===== src/rtl/mem_seq_ctrl_if.sv =====
// Command, write-data, read-data and memory-pin bundle between a requester and mem_seq_ctrl.
interface mem_seq_ctrl_if #(
  parameter int unsigned AW = 3,
  parameter int unsigned DW = 16
);
  logic          cmd_valid;
  logic          cmd_ready;
  logic          cmd_wr;
  logic [AW-1:0] cmd_addr;
  logic [AW-1:0] cmd_len;
  logic          wd_valid;
  logic          wd_ready;
  logic [DW-1:0] wd_data;
  logic          rd_valid;
  logic          rd_ready;
  logic [DW-1:0] rd_data;
  logic          done;
  logic          err;
  logic          busy;
  logic          mem_cs;
  logic          mem_we;
  logic [AW-1:0] mem_addr;
  logic [DW-1:0] mem_din;
  logic [DW-1:0] mem_dout;

  modport master (
    output cmd_valid, cmd_wr, cmd_addr, cmd_len, wd_valid, wd_data, rd_ready, mem_dout,
    input  cmd_ready, wd_ready, rd_valid, rd_data, done, err, busy,
           mem_cs, mem_we, mem_addr, mem_din
  );

  modport slave (
    input  cmd_valid, cmd_wr, cmd_addr, cmd_len, wd_valid, wd_data, rd_ready, mem_dout,
    output cmd_ready, wd_ready, rd_valid, rd_data, done, err, busy,
           mem_cs, mem_we, mem_addr, mem_din
  );
endinterface


===== src/rtl/mem_seq_ctrl.sv =====
// Burst read/write sequencer for the 5x16 register-file memory; memory strobes launch on the
// falling edge so addr/din are settled before the rising edge that clocks the row.
module mem_seq_ctrl #(
  parameter int unsigned DEPTH = 5,
  parameter int unsigned AW    = 3,
  parameter int unsigned DW    = 16
) (
  input  logic               clkp,
  input  logic               rstp,
  mem_seq_ctrl_if.slave      bus
);

  localparam int unsigned SW = AW + 1;

  typedef enum logic [2:0] {
    IDLE     = 3'd0,
    WR_WAIT  = 3'd1,
    WR_STRB  = 3'd2,
    RD_ISSUE = 3'd3,
    RD_HOLD  = 3'd4
  } state_e;

  state_e        state_q, state_d;
  logic [AW-1:0] addr_q, addr_d;
  logic [AW-1:0] cnt_q, cnt_d;
  logic [DW-1:0] data_q, data_d;
  logic [DW-1:0] rd_data_q, rd_data_d;
  logic          rd_valid_q, rd_valid_d;
  logic          done_q, done_d;
  logic          err_q, err_d;
  logic          busy_q, busy_d;
  logic          cmd_ready_q, cmd_ready_d;
  logic          wd_ready_q, wd_ready_d;

  logic          mem_cs_q, mem_cs_d;
  logic          mem_we_q, mem_we_d;
  logic [AW-1:0] mem_addr_q, mem_addr_d;
  logic [DW-1:0] mem_din_q, mem_din_d;

  logic [SW-1:0] end_sum_c;
  logic          reject_c;

  // Range check on the unwrapped end address
  assign end_sum_c = SW'(bus.cmd_addr) + SW'(bus.cmd_len);
  assign reject_c  = (bus.cmd_len == '0) || (end_sum_c > SW'(DEPTH));

  always_comb begin
    state_d    = state_q;
    addr_d     = addr_q;
    cnt_d      = cnt_q;
    data_d     = data_q;
    rd_data_d  = rd_data_q;
    rd_valid_d = rd_valid_q;
    done_d     = 1'b0;
    err_d      = 1'b0;

    unique case (state_q)
      IDLE: begin
        if (bus.cmd_valid && cmd_ready_q) begin
          if (reject_c) begin
            err_d = 1'b1;
          end else begin
            addr_d  = bus.cmd_addr;
            cnt_d   = bus.cmd_len;
            state_d = bus.cmd_wr ? WR_WAIT : RD_ISSUE;
          end
        end
      end
      WR_WAIT: begin
        if (bus.wd_valid) begin
          data_d  = bus.wd_data;
          state_d = WR_STRB;
        end
      end
      WR_STRB: begin
        cnt_d  = cnt_q - AW'(1);
        addr_d = addr_q + AW'(1);
        if (cnt_q == AW'(1)) begin
          done_d  = 1'b1;
          state_d = IDLE;
        end else begin
          state_d = WR_WAIT;
        end
      end
      RD_ISSUE: begin
        rd_data_d  = bus.mem_dout;
        rd_valid_d = 1'b1;
        state_d    = RD_HOLD;
      end
      RD_HOLD: begin
        if (bus.rd_ready) begin
          rd_valid_d = 1'b0;
          cnt_d      = cnt_q - AW'(1);
          addr_d     = addr_q + AW'(1);
          if (cnt_q == AW'(1)) begin
            done_d  = 1'b1;
            state_d = IDLE;
          end else begin
            state_d = RD_ISSUE;
          end
        end
      end
      default: state_d = IDLE;
    endcase

    cmd_ready_d = (state_d == IDLE);
    wd_ready_d  = (state_d == WR_WAIT);
    busy_d      = (state_d != IDLE);
  end

  always_ff @(posedge clkp or posedge rstp) begin
    if (rstp) begin
      state_q     <= IDLE;
      addr_q      <= '0;
      cnt_q       <= '0;
      data_q      <= '0;
      rd_data_q   <= '0;
      rd_valid_q  <= 1'b0;
      done_q      <= 1'b0;
      err_q       <= 1'b0;
      busy_q      <= 1'b0;
      cmd_ready_q <= 1'b1;
      wd_ready_q  <= 1'b0;
    end else begin
      state_q     <= state_d;
      addr_q      <= addr_d;
      cnt_q       <= cnt_d;
      data_q      <= data_d;
      rd_data_q   <= rd_data_d;
      rd_valid_q  <= rd_valid_d;
      done_q      <= done_d;
      err_q       <= err_d;
      busy_q      <= busy_d;
      cmd_ready_q <= cmd_ready_d;
      wd_ready_q  <= wd_ready_d;
    end
  end

  // Memory pins follow the posedge state half a cycle later; addr/din hold while idle
  always_comb begin
    mem_cs_d   = (state_q == WR_STRB) || (state_q == RD_ISSUE);
    mem_we_d   = (state_q == WR_STRB);
    mem_addr_d = mem_cs_d ? addr_q : mem_addr_q;
    mem_din_d  = mem_we_d ? data_q : mem_din_q;
  end

  always_ff @(negedge clkp or posedge rstp) begin
    if (rstp) begin
      mem_cs_q   <= 1'b0;
      mem_we_q   <= 1'b0;
      mem_addr_q <= '0;
      mem_din_q  <= '0;
    end else begin
      mem_cs_q   <= mem_cs_d;
      mem_we_q   <= mem_we_d;
      mem_addr_q <= mem_addr_d;
      mem_din_q  <= mem_din_d;
    end
  end

  assign bus.cmd_ready = cmd_ready_q;
  assign bus.wd_ready  = wd_ready_q;
  assign bus.rd_valid  = rd_valid_q;
  assign bus.rd_data   = rd_data_q;
  assign bus.done      = done_q;
  assign bus.err       = err_q;
  assign bus.busy      = busy_q;
  assign bus.mem_cs    = mem_cs_q;
  assign bus.mem_we    = mem_we_q;
  assign bus.mem_addr  = mem_addr_q;
  assign bus.mem_din   = mem_din_q;

endmodule


===== src/flat_wrapper.sv =====
// flat-port wrapper written by rule: the top's interface ports become plain ports
module mem_seq_ctrl_flat 
#(
  parameter int unsigned DEPTH = 5,
  parameter int unsigned AW    = 3,
  parameter int unsigned DW    = 16
)
  (clkp, rstp, bus_cmd_valid, bus_cmd_wr, bus_cmd_addr, bus_cmd_len, bus_wd_valid, bus_wd_data, bus_rd_ready, bus_mem_dout, bus_cmd_ready, bus_wd_ready, bus_rd_valid, bus_rd_data, bus_done, bus_err, bus_busy, bus_mem_cs, bus_mem_we, bus_mem_addr, bus_mem_din);
  mem_seq_ctrl_if #(.AW(AW), .DW(DW)) bus_i ();
  input  logic clkp;
  input  logic rstp;
  input wire logic [$bits(bus_i.cmd_valid)-1:0] bus_cmd_valid;
  input wire logic [$bits(bus_i.cmd_wr)-1:0] bus_cmd_wr;
  input wire logic [$bits(bus_i.cmd_addr)-1:0] bus_cmd_addr;
  input wire logic [$bits(bus_i.cmd_len)-1:0] bus_cmd_len;
  input wire logic [$bits(bus_i.wd_valid)-1:0] bus_wd_valid;
  input wire logic [$bits(bus_i.wd_data)-1:0] bus_wd_data;
  input wire logic [$bits(bus_i.rd_ready)-1:0] bus_rd_ready;
  input wire logic [$bits(bus_i.mem_dout)-1:0] bus_mem_dout;
  output wire logic [$bits(bus_i.cmd_ready)-1:0] bus_cmd_ready;
  output wire logic [$bits(bus_i.wd_ready)-1:0] bus_wd_ready;
  output wire logic [$bits(bus_i.rd_valid)-1:0] bus_rd_valid;
  output wire logic [$bits(bus_i.rd_data)-1:0] bus_rd_data;
  output wire logic [$bits(bus_i.done)-1:0] bus_done;
  output wire logic [$bits(bus_i.err)-1:0] bus_err;
  output wire logic [$bits(bus_i.busy)-1:0] bus_busy;
  output wire logic [$bits(bus_i.mem_cs)-1:0] bus_mem_cs;
  output wire logic [$bits(bus_i.mem_we)-1:0] bus_mem_we;
  output wire logic [$bits(bus_i.mem_addr)-1:0] bus_mem_addr;
  output wire logic [$bits(bus_i.mem_din)-1:0] bus_mem_din;
  assign bus_i.cmd_valid = bus_cmd_valid;
  assign bus_i.cmd_wr = bus_cmd_wr;
  assign bus_i.cmd_addr = bus_cmd_addr;
  assign bus_i.cmd_len = bus_cmd_len;
  assign bus_i.wd_valid = bus_wd_valid;
  assign bus_i.wd_data = bus_wd_data;
  assign bus_i.rd_ready = bus_rd_ready;
  assign bus_i.mem_dout = bus_mem_dout;
  assign bus_cmd_ready = bus_i.cmd_ready;
  assign bus_wd_ready = bus_i.wd_ready;
  assign bus_rd_valid = bus_i.rd_valid;
  assign bus_rd_data = bus_i.rd_data;
  assign bus_done = bus_i.done;
  assign bus_err = bus_i.err;
  assign bus_busy = bus_i.busy;
  assign bus_mem_cs = bus_i.mem_cs;
  assign bus_mem_we = bus_i.mem_we;
  assign bus_mem_addr = bus_i.mem_addr;
  assign bus_mem_din = bus_i.mem_din;
  mem_seq_ctrl #(.DEPTH(DEPTH), .AW(AW), .DW(DW)) u_core (.clkp(clkp), .rstp(rstp), .bus(bus_i));
endmodule

===== config.mk =====
export PLATFORM = asap7
export DESIGN_NAME = mem_seq_ctrl_flat
export DESIGN_NICKNAME = d
export VERILOG_FILES = /design/src/rtl/mem_seq_ctrl_if.sv /design/src/rtl/mem_seq_ctrl.sv /design/src/flat_wrapper.sv
export SDC_FILE = /design/constraint.sdc
export NUM_CORES = 1
export LEC_CHECK = 0
export BUFFER_PORTS_ARGS = -buffer_cell BUFx2_ASAP7_75t_R
export CAP_MARGIN = 10
export CORE_MARGIN = 2
export CORE_UTILIZATION = 59
export CORNER = BC
export DETAILED_ROUTE_END_ITERATION = 16
export GPL_TIMING_DRIVEN = 0
export PLACE_DENSITY = 0.87
export SLEW_MARGIN = 30
export SYNTH_ARGS = -nofsm -noshare
export SYNTH_HDL_FRONTEND = slang
export SYNTH_SLANG_ARGS = --single-unit

===== constraint.sdc =====
# times in ps, capacitances in fF
create_clock -name clkp -period 500 [get_ports clkp]
set_input_delay 25 -clock clkp [delete_from_list [all_inputs] [get_ports clkp]]
set_output_delay 25 -clock clkp [all_outputs]
set_load 5 [all_outputs]

==> results of run 1 <==
## cell type report
| type | instances | share of cell area, % |
|---|---|---|
| flip-flops and latches | 68 | 38.8 |
| tie cells | 68 | 4.48 |
| multi-input cells | 180 | 26.9 |
| inverters | 61 | 4.15 |
| clock inverters | 25 | 1.95 |
| clock buffers | 12 | 1.87 |
| plain buffers | 19 | 2.33 |
| repair buffers | 146 | 16.8 |
| well taps | 64 | 2.81 |
## final timing paths
kind / from / endpoint / slack [ps] / cells past startpoint
min in group asynchronous: rstp / u_core.state_q[2] / 4 / 4
worst min register to register: u_core.bus.rd_valid / u_core.bus.rd_valid / 39 / 1
worst min-delay path: bus_wd_data[10] / u_core.data_q[10] / 2 / 3
worst max-delay path: u_core.state_q[0] / u_core.bus.mem_din[7] / 61 / 6
max in group asynchronous: rstp / u_core.bus.mem_din[10] / 176 / 6
worst max register to register: u_core.state_q[0] / u_core.bus.mem_din[7] / 61 / 6
## metal layers
metal  track usage [%]  share of wire [%]  up-vias
M5                3.56                5.1        0
M6                   0                  0        0
M4                3.55                 14       65
M7                   0                  0        -
M1                   -                  -     1476
M2                16.9                 31     2096
M3                16.2                 49      341
## cell usage after synthesis (2+ instances only)
library cell	number	area, um^2
AO221x1_ASAP7_75t_R	4	0.583
OA21x2_ASAP7_75t_R	59	6.02
OAI21x1_ASAP7_75t_R	5	0.583
OA211x2_ASAP7_75t_R	6	0.700
NOR2x1_ASAP7_75t_R	4	0.350
BUFx2_ASAP7_75t_R	12	0.875
AOI21x1_ASAP7_75t_R	3	0.350
OA22x2_ASAP7_75t_R	2	0.292
DFFASRHQNx1_ASAP7_75t_R	68	25.8
AND4x1_ASAP7_75t_R	7	0.714
INVx1_ASAP7_75t_R	60	2.62
AND2x2_ASAP7_75t_R	3	0.262
OR3x1_ASAP7_75t_R	7	0.612
AND3x1_ASAP7_75t_R	10	0.875
NAND2x1_ASAP7_75t_R	54	4.72
OR2x2_ASAP7_75t_R	3	0.262
BUFx3_ASAP7_75t_R	6	0.525
AO21x1_ASAP7_75t_R	6	0.525
## cell families (layout without fill, tap and decap cells)
| family | Yosys count | after routing | share of synthesized area (%) |
|---|---|---|---|
| AND/OR/NAND/NOR | 92 | 92 | 17.3 |
| AO/OA/AOI/OAI | 87 | 87 | 19.6 |
| buffers and inverters | 81 | 263 | 9.02 |
| flip-flops | 68 | 68 | 53.7 |
| other | 1 | 68 | 0.0911 |
| XOR/XNOR | 1 | 1 | 0.334 |
## worst max-delay path, stage by stage (launching register included)
cell	delay, ps
DFFASRHQNx1_ASAP7_75t_R	53
BUFx2_ASAP7_75t_R	28
AND3x1_ASAP7_75t_R	15
BUFx2_ASAP7_75t_R	19
BUFx2_ASAP7_75t_R	31
NAND2x1_ASAP7_75t_R	13
OA21x2_ASAP7_75t_R	17
## flip-flops by register name, summed over array words and instances (netlist names), 3 cells and up
| name | cells |
|---|---|
| u_core.data_q | 16 |
| u_core.addr_q | 3 |
| u_core.bus.rd_data | 16 |
| u_core.state_q | 3 |
| u_core.cnt_q | 3 |
| u_core.bus.mem_din | 16 |
| u_core.bus.mem_addr | 3 |
## what timing repair did
action,CTS,global route
endpoints found under the setup margin,0,0
hold endpoints to repair,45,17
hold buffers,44,17
gates resized for setup,0,0
## power by group through the flow
stage | registers, mW | clock network, mW | logic [mW]
after floorplan | 0.409 | 0.0131 | 0.432
after global placement | 0.416 | 0.0131 | 0.533
after detailed placement | 0.415 | 0.0131 | 0.542
after CTS | 0.410 | 0.170 | 0.552
after global routing | 0.416 | 0.181 | 0.580
final | 0.412 | 0.172 | 0.559
==> load_flow_metrics.sql, run 1 <==
INSERT INTO impl_metrics (metric_group, metric, value, unit) VALUES
('status', 'status', 'finished clean', ''),
('power_and_ir_drop', 'power_frac_clock', '15.1', '%'),
('sta', 'setup_viol_count_final', '0', ''),
('placement', 'post-place-ws', '65.3', 'ps'),
('cells_and_area', 'regArea', '25.8', 'um^2'),
('sta', 'final_max_slew_viol_count', '0', ''),
('routing', 'initial_drc_count', '85', ''),
('cells_and_area', 'final_core_util', '85.8', '%'),
('placement', 'routabilityCongestion', '0.561', ''),
('sta', 'rsz_0062_raised_after_global_routing', 'false', ''),
('cells_and_area', 'layout-drive-gt1-share', '44.7', '%'),
('cells_and_area', 'most-common-layout-cells', 'BUFx2_ASAP7_75t_R (165), INVx1_ASAP7_75t_R (79), DFFASRHQNx1_ASAP7_75t_R (68), TIEHIx1_ASAP7_75t_R (68), OA21x2_ASAP7_75t_R (59)', ''),
('global_routing', 'grt_start_max_net_pins', '32', ''),
('run', 'maxCapViolations', '0', ''),
('cells_and_area', 'layout.cells.non_filler', '643', ''),
('placement', 'detailed_placer_s_ending_hpwl', '811', 'um'),
('routing', 'drtAntennaViolNets', '0', ''),
('power_and_ir_drop', 'power_frac_seq', '36.0', '%'),
('floorplanning', 'core-area', '77.4', 'um^2'),
('sta', 'tightest_slew', '44.2', 'ps'),
('setup_path', 'critPathLaunchType', 'register', ''),
('floorplanning', 'die_height', '13.0', 'um'),
('clock_tree', 'total_number_of_h_tree_levels', '3', ''),
('power_and_ir_drop', 'total_power', '1.14', 'mW'),
('synthesis', 'synth.distinct_cells', '29', ''),
('floorplanning', 'die-area', '169', 'um^2'),
('placement', 'dpl-instance-area', '59.5', 'um^2'),
('placement', 'dp.cells', '546', ''),
('synthesis', 'syn-instance-count', '330', ''),
('cells_and_area', 'multi_input_comb_area', '17.8', 'um^2'),
('synthesis', 'yosys_most_used_dff', 'DFFASRHQNx1_ASAP7_75t_R', ''),
('cells_and_area', 'area_growth_syn_to_layout', '38.4', '%'),
('setup_path', 'worstSetupPathType', 'register to register', ''),
('global_routing', 'gr-usage-all-layers', '8.19', '%'),
('clock_tree', 'number_of_clock_buffers_inserted_by_tritoncts', '9', ''),
('power_and_ir_drop', 'p_int', '0.675', 'mW'),
('routing', 'num_vias', '3978', ''),
('routing', 'dr.pass1.iters', '3', ''),
('power_and_ir_drop', 'peakVddDrop', '4.42', 'mV'),
('clock_tree', 'clock_latency_on_the_worst_skew_pair', '51', 'ps'),
('clock_tree', 'post_cts.repair.setup_buffers', '0', ''),
('clock_tree', 'max-clock-path-buffers', '2', ''),
('cells_and_area', 'layout_commonest_cell', 'BUFx2_ASAP7_75t_R', ''),
('cells_and_area', 'antenna-diode-count', '0', ''),
('synthesis', 'synth.avg_cell_area', '0.145', 'um^2'),
('routing', 'm3_wirelength', '587', 'um'),
('floorplanning', 'die_width', '13.0', 'um'),
('routing', 'post-route-drc-count', '0', ''),
('synthesis', 'post_synthesis_sequential_area_ratio', '53.7', '%'),
('sta', 'fin_worst_skew', '9.08', 'ps'),
('routing', 'postRouteWirelength', '1190', 'um'),
('routing', 'routedWlPerCell', '1.85', 'um'),
('setup_path', 'critical_path.max_fanout', '10', ''),
('setup_path', 'cp.required', '289', 'ps'),
('power_and_ir_drop', 'comb_power_share', '48.9', '%'),
('routing', 'drt-vias-per-instance', '6.19', ''),
('cells_and_area', 'post-route-cell-area', '66.4', 'um^2'),
('global_routing', 'wire_length_of_the_first_global_routing_pass', '1770', 'um'),
('power_and_ir_drop', 'swShare', '41.0', '%'),
('sta', 'setup-tns-final', '0', 'ps'),
('power_and_ir_drop', 'leakage', '32.9', 'nW'),
('setup_path', 'critical_path_arrival', '228', 'ps'),
('cells_and_area', 'nFillCells', '291', ''),
('routing', 'm4_length', '172', 'um'),
('routing', 'wl_on_m2', '367', 'um'),
('floorplanning', 'placementRows', '32', ''),
('power_and_ir_drop', 'p_sw', '0.469', 'mW'),
('clock_tree', 'tritoncts', 'done', ''),
('sta', 'finalHoldWorstSlack', '1.91', 'ps'),
('setup_path', 'timing.critical_path.to_type', 'register', ''),
('floorplanning', 'initial_utilization', '62.0', '%');
(Power assumes the default switching activity.)
==> run 2, diff against run 1 <==
Settings changed: HOLD_SLACK_MARGIN from default to 3.0.
==> load_flow_metrics.sql, run 2 (synthesized netlist as in run 1, its figures left out) <==
INSERT INTO impl_metrics (metric_group, metric, value, unit) VALUES
('status', 'status', 'finished clean', ''),
('cells_and_area', 'area_growth_syn_to_layout', '39.9', '%'),
('sta', 'tightest_slew', '44.4', 'ps'),
('setup_path', 'timing.critical_path.to_type', 'register', ''),
('routing', 'dr.pass1.iters', '4', ''),
('global_routing', 'grt.m3_usage', '17.8', '%'),
('sta', 'final_hold_viol_count', '0', ''),
('placement', 'placement.io_buffers', '83', ''),
('run', 'maxCapViolations', '0', ''),
('clock_tree', 'max-clock-path-buffers', '2', ''),
('sta', 'finalHoldWorstSlack', '6.34', 'ps'),
('routing', 'routedWlPerCell', '1.81', 'um'),
('global_routing', 'grt_start_max_net_pins', '32', ''),
('routing', 'num_vias', '4060', ''),
('sta', 'slew_headroom', '86.1', '%'),
('setup_path', 'worstSetupPathType', 'register to register', ''),
('sta', 'fin_worst_skew', '9.06', 'ps'),
('routing', 'drt-vias-per-instance', '6.22', ''),
('floorplanning', 'io_pins', '87', ''),
('floorplanning', 'placementRows', '32', ''),
('sta', 'rsz_0062_raised_after_global_routing', 'false', ''),
('routing', 'post-route-drc-count', '0', ''),
('placement', 'post-place-ws', '65.3', 'ps'),
('floorplanning', 'core-area', '77.4', 'um^2'),
('placement', 'routabilityCongestion', '0.561', ''),
('setup_path', 'cp.required', '289', 'ps'),
('cells_and_area', 'post-route-cell-area', '67.2', 'um^2'),
('cells_and_area', 'final_core_util', '86.7', '%'),
('routing', 'initial_drc_count', '118', ''),
('clock_tree', 'total_number_of_h_tree_levels', '3', ''),
('sta', 'final_critical_path_setup_slack', '61.5', 'ps'),
('clock_tree', 'cts.reportedPaths.clkPinSlew', '28', 'ps'),
('floorplanning', 'die_width', '13.0', 'um'),
('floorplanning', 'die-area', '169', 'um^2'),
('floorplanning', 'die_height', '13.0', 'um'),
('clock_tree', 'number_of_clock_buffers_inserted_by_tritoncts', '9', ''),
('global_routing', 'gr-usage-all-layers', '8.64', '%'),
('power_and_ir_drop', 'leakage', '33.4', 'nW'),
('clock_tree', 'cts_root_buffer', 'BUFx2_ASAP7_75t_R', ''),
('global_routing', 'vias_in_the_first_global_route', '3740', ''),
('cells_and_area', 'most-common-layout-cells', 'BUFx2_ASAP7_75t_R (175), INVx1_ASAP7_75t_R (79), DFFASRHQNx1_ASAP7_75t_R (68), TIEHIx1_ASAP7_75t_R (68), OA21x2_ASAP7_75t_R (59)', ''),
('clock_tree', 'post_cts.resized_instances', '0', ''),
('power_and_ir_drop', 'powerDensity', '17000', 'nW/um^2'),
('global_routing', 'wire_length_of_the_first_global_routing_pass', '1860', 'um'),
('clock_tree', 'cts.sinks', '68', ''),
('clock_tree', 'clock_latency_on_the_worst_skew_pair', '51', 'ps'),
('clock_tree', 'tritoncts', 'done', ''),
('placement', 'detailed_placer_s_ending_hpwl', '811', 'um'),
('routing', 'drtAntennaViolNets', '0', ''),
('global_routing', 'grt_use_m2', '17.5', '%'),
('setup_path', 'critPathLaunchType', 'register', ''),
('routing', 'postRouteWirelength', '1180', 'um'),
('global_routing', 'gr_busiest_metal', 'M3', ''),
('cells_and_area', 'layout-drive-gt1-share', '45.7', '%'),
('global_routing', 'gr-total-overflow', '0', ''),
('sta', 'final_max_slew_viol_count', '0', ''),
('global_routing', 'groute.layer.m4.usage', '3.59', '%'),
('sta', 'setup-tns-final', '0', 'ps'),
('setup_path', 'critical_path_arrival', '228', 'ps'),
('cells_and_area', 'antenna-diode-count', '0', ''),
('power_and_ir_drop', 'peakVddDrop', '4.46', 'mV'),
('min_path', 'hp-class', 'input port to register', ''),
('setup_path', 'critical_path.max_fanout', '10', ''),
('floorplanning', 'initial_utilization', '62.0', '%'),
('sta', 'setup_viol_count_final', '0', ''),
('placement', 'dpl-instance-area', '59.5', 'um^2'),
('cells_and_area', 'finalNetCount', '628', ''),
('cells_and_area', 'layout_commonest_cell', 'BUFx2_ASAP7_75t_R', '');
-- run 2: path summary, 6_finish.rpt --
path	from	to	slack [ps]	depth (start not counted)
max	u_core.state_q[0]	u_core.bus.mem_din[7]	61	6
min	bus_cmd_len[1]	u_core.cnt_q[1]	6	4
max reg2reg	u_core.state_q[0]	u_core.bus.mem_din[7]	61	6
min reg2reg	u_core.bus.rd_valid	u_core.bus.rd_valid	39	1
max in group asynchronous	rstp	u_core.bus.mem_din[10]	161	7
min in group asynchronous	rstp	u_core.state_q[2]	16	5
-- run 2: final cells by class --
| class | count | area [um^2] |
|---|---|---|
| Buffer | 19 | 1.55 |
| Clock buffer | 12 | 1.24 |
| Clock inverter | 25 | 1.30 |
| Fill cell | 286 | 10.3 |
| Inverter | 61 | 2.76 |
| Multi-Input combinational cell | 180 | 17.8 |
| Sequential cell | 68 | 25.8 |
| Tap cell | 64 | 1.87 |
| Tie cell | 68 | 2.97 |
| Timing Repair Buffer | 156 | 11.9 |
-- run 2: through the flow --
stage | instances | power, mW
2_1_floorplan | 397 | 0.855
3_3_place_gp | 544 | 0.961
3_5_place_dp | 546 | 0.971
4_1_cts | 651 | 1.14
5_1_grt | 653 | 1.18
6_report | 653 | 1.14
-- run 2: power by group --
group          switching, mW  internal (mW)
Sequential            0.0656          0.346
Clock                  0.101         0.0713
Combinational          0.300          0.259
Total                  0.466          0.676
-- run 2: worst max-delay path: stages, from the launching register on --
cell and delay (ps):
DFFASRHQNx1_ASAP7_75t_R 53, BUFx2_ASAP7_75t_R 28, AND3x1_ASAP7_75t_R 15, BUFx2_ASAP7_75t_R 19, BUFx2_ASAP7_75t_R 30, NAND2x1_ASAP7_75t_R 14
OA21x2_ASAP7_75t_R 17
-- run 2: layer usage --
metal	routed length (um)	up-vias
M1	-	1496
M2	369	2107
M3	577	391
M4	172	66
M5	60	0
M6	0	0
M7	0	-
-- run 2: repair_timing --
| action | 4_1_cts | 5_1_grt |
|---|---|---|
| setup buffers | 0 | 0 |
| hold buffers | 69 | 2 |
| hold endpoints to repair | 45 | 2 |
==> run 3, diff against run 2 <==
Settings changed: PLACE_DENSITY 0.87 to 0.95, RECOVER_POWER from default to 100.
==> load_flow_metrics.sql, run 3 (synthesized netlist as in run 1, its figures left out) <==
INSERT INTO impl_metrics (metric_group, metric, value, unit) VALUES
('routing', 'initial_drc_count', '66', ''),
('placement', 'placement.io_buffers', '83', ''),
('power_and_ir_drop', 'power_frac_seq', '36.2', '%'),
('routing', 'num_vias', '4253', ''),
('power_and_ir_drop', 'power_frac_clock', '14.6', '%'),
('clock_tree', 'max-clock-path-buffers', '2', ''),
('sta', 'rsz_0062_raised_after_global_routing', 'false', ''),
('placement', 'detailed_placer_s_ending_hpwl', '829', 'um'),
('floorplanning', 'placementRows', '32', ''),
('sta', 'setup_viol_count_final', '0', ''),
('run', 'maxCapViolations', '0', ''),
('placement', 'dp.cells', '546', ''),
('routing', 'drt-vias-per-instance', '6.48', ''),
('clock_tree', 'hold_buffers', '71', ''),
('setup_path', 'critPathLaunchType', 'register', ''),
('cells_and_area', 'regArea', '25.8', 'um^2'),
('routing', 'm4_length', '183', 'um'),
('clock_tree', 'tritoncts', 'done', ''),
('sta', 'final_hold_viol_count', '0', ''),
('clock_tree', 'number_of_clock_buffers_inserted_by_tritoncts', '9', ''),
('cells_and_area', 'finalNetCount', '631', ''),
('power_and_ir_drop', 'p_int', '0.650', 'mW'),
('clock_tree', 'cts_root_buffer', 'BUFx2_ASAP7_75t_R', ''),
('power_and_ir_drop', 'peakVddDrop', '4.66', 'mV'),
('sta', 'slew_headroom', '64.2', '%'),
('power_and_ir_drop', 'powerDensity', '17100', 'nW/um^2'),
('routing', 'routedWlPerCell', '2.11', 'um'),
('floorplanning', 'die_height', '13.0', 'um'),
('setup_path', 'cp_common_cell', 'BUFx2_ASAP7_75t_R', ''),
('power_and_ir_drop', 'comb_power_share', '49.1', '%'),
('clock_tree', 'post_cts.repair.setup_buffers', '0', ''),
('cells_and_area', 'layout_commonest_cell', 'BUFx2_ASAP7_75t_R', ''),
('cells_and_area', 'multi_input_comb_area', '17.8', 'um^2'),
('clock_tree', 'cts.reportedPaths.clkPinSlew', '34', 'ps'),
('routing', 'post-route-drc-count', '0', ''),
('cells_and_area', 'most-common-layout-cells', 'BUFx2_ASAP7_75t_R (185), INVx1_ASAP7_75t_R (81), DFFASRHQNx1_ASAP7_75t_R (68), TIEHIx1_ASAP7_75t_R (68), OA21x2_ASAP7_75t_R (59)', ''),
('setup_path', 'cpMaxStageDelayCell', 'DFFASRHQNx1_ASAP7_75t_R', ''),
('sta', 'tightest_slew', '115', 'ps'),
('global_routing', 'gr-total-overflow', '0', ''),
('cells_and_area', 'layout.cells.non_filler', '656', ''),
('power_and_ir_drop', 'leakage', '32.3', 'nW'),
('clock_tree', 'clock_latency_on_the_worst_skew_pair', '54', 'ps'),
('setup_path', 'critical_path.max_stage_delay', '56', 'ps'),
('global_routing', 'gr-usage-all-layers', '9.94', '%'),
('routing', 'm3_wirelength', '741', 'um'),
('routing', 'dr.pass1.iters', '3', ''),
('floorplanning', 'die-area', '169', 'um^2'),
('power_and_ir_drop', 'p_sw', '0.498', 'mW'),
('setup_path', 'critPathBufInv', '3', ''),
('setup_path', 'cp.required', '291', 'ps'),
('floorplanning', 'io_pins', '87', ''),
('setup_path', 'worstSetupPathType', 'register to register', ''),
('cells_and_area', 'antenna-diode-count', '0', ''),
('floorplanning', 'initial_utilization', '62.0', '%'),
('status', 'status', 'finished clean', ''),
('sta', 'setup-tns-final', '0', 'ps'),
('sta', 'fin_worst_skew', '9.03', 'ps'),
('routing', 'drtAntennaViolNets', '0', ''),
('clock_tree', 'cts.sinks', '68', ''),
('clock_tree', 'post_cts.resized_instances', '0', ''),
('min_path', 'hp-class', 'input port to register', ''),
('cells_and_area', 'layout-drive-gt1-share', '45.6', '%'),
('floorplanning', 'die_width', '13.0', 'um'),
('routing', 'postRouteWirelength', '1380', 'um'),
('sta', 'final_max_slew_viol_count', '0', ''),
('cells_and_area', 'area_growth_syn_to_layout', '39.9', '%'),
('power_and_ir_drop', 'swShare', '43.4', '%'),
('setup_path', 'critical-path-top-delay-family', 'buffers and inverters', ''),
('setup_path', 'critical_path.max_fanout', '10', ''),
('setup_path', 'timing.critical_path.to_type', 'register', ''),
('setup_path', 'timing.critical_path.cells', 'BUFx2, AND3x1, BUFx2, BUFx2, NAND2x1, OA21x2', ''),
('cells_and_area', 'nFillCells', '277', ''),
('cells_and_area', 'final_core_util', '86.7', '%'),
('routing', 'wl_on_m2', '377', 'um'),
('global_routing', 'vias_in_the_first_global_route', '4034', ''),
('placement', 'routabilityCongestion', '0.555', ''),
('setup_path', 'critical_path_arrival', '237', 'ps'),
('global_routing', 'wire_length_of_the_first_global_routing_pass', '2110', 'um'),
('clock_tree', 'total_number_of_h_tree_levels', '3', ''),
('floorplanning', 'core-area', '77.4', 'um^2'),
('global_routing', 'grt_start_max_net_pins', '33', '');
[run 3: cell count changes in the layout (fill, tap and decap cells not counted)]
cell	before	now
AND2x2_ASAP7_75t_R	3	4
AND2x4_ASAP7_75t_R	1	0
BUFx12_ASAP7_75t_R	1	0
BUFx16f_ASAP7_75t_R	2	0
BUFx2_ASAP7_75t_R	175	185
BUFx3_ASAP7_75t_R	6	2
BUFx6f_ASAP7_75t_R	1	0
BUFx8_ASAP7_75t_R	2	0
CKINVDCx6p67_ASAP7_75t_R	0	3
INVx1_ASAP7_75t_R	79	81
INVx2_ASAP7_75t_R	1	0
INVx3_ASAP7_75t_R	2	1
INVx5_ASAP7_75t_R	1	0
INVx8_ASAP7_75t_R	0	1
[run 3: cell type report]
cell class                 instances  share of cell area [%]
timing repair buffer             159                    17.3
tap                               64                    2.78
inverter                          61                    4.04
clock buffer                       9                   0.977
clock inverter                    28                    3.56
sequential                        68                    38.4
buffer                            19                    2.11
tie                               68                    4.43
multi-input combinational        180                    26.5
[run 3: per-layer routing]
layer	vias up	track usage [%]
M1	1502	-
M2	2222	18.2
M3	448	22.9
M4	79	2.78
M5	2	4.24
M6	0	0
M7	-	0
[run 3: per-stage QoR]
stage,power [mW],setup WS (ps),hold WS (ps),instance area (um^2)
global placement,0.960,63.1,38.3,58.8
CTS,1.14,62.4,3.06,67.7
finish,1.15,54.1,9.73,67.2
detailed placement,0.972,63.9,35.6,59.5
global route,1.18,51.0,7.08,67.2
floorplan,0.855,76.8,29.9,50.9
[run 3: worst reg2reg max path, stage by stage (launching register included)]
cell	delay [ps]
DFFASRHQNx1_ASAP7_75t_R	56
BUFx2_ASAP7_75t_R	29
AND3x1_ASAP7_75t_R	18
BUFx2_ASAP7_75t_R	20
BUFx2_ASAP7_75t_R	30
NAND2x1_ASAP7_75t_R	16
OA21x2_ASAP7_75t_R	17
[run 3: worst paths after layout]
kind | cells after the start | slack, ps | end | startpoint
hold reg to reg | 1 | 41 | u_core.bus.rd_valid | u_core.bus.rd_valid
hold / removal | 4 | 10 | u_core.bus.rd_data[6] | bus_mem_dout[6]
min in group asynchronous | 5 | 21 | u_core.bus.rd_data[13] | rstp
max in group asynchronous | 6 | 141 | u_core.bus.mem_din[10] | rstp
setup reg to reg | 6 | 54 | u_core.bus.mem_din[10] | u_core.state_q[0]
setup / recovery | 6 | 54 | u_core.bus.mem_din[10] | u_core.state_q[0]
[run 3: power by group through the flow]
stage	Sequential [mW]	Combinational (mW)	Clock (mW)
after CTS	0.412	0.558	0.166
after global routing	0.419	0.584	0.176
after floorplan	0.409	0.432	0.0131
after detailed placement	0.417	0.542	0.0131
after global placement	0.416	0.531	0.0131
final	0.416	0.564	0.168
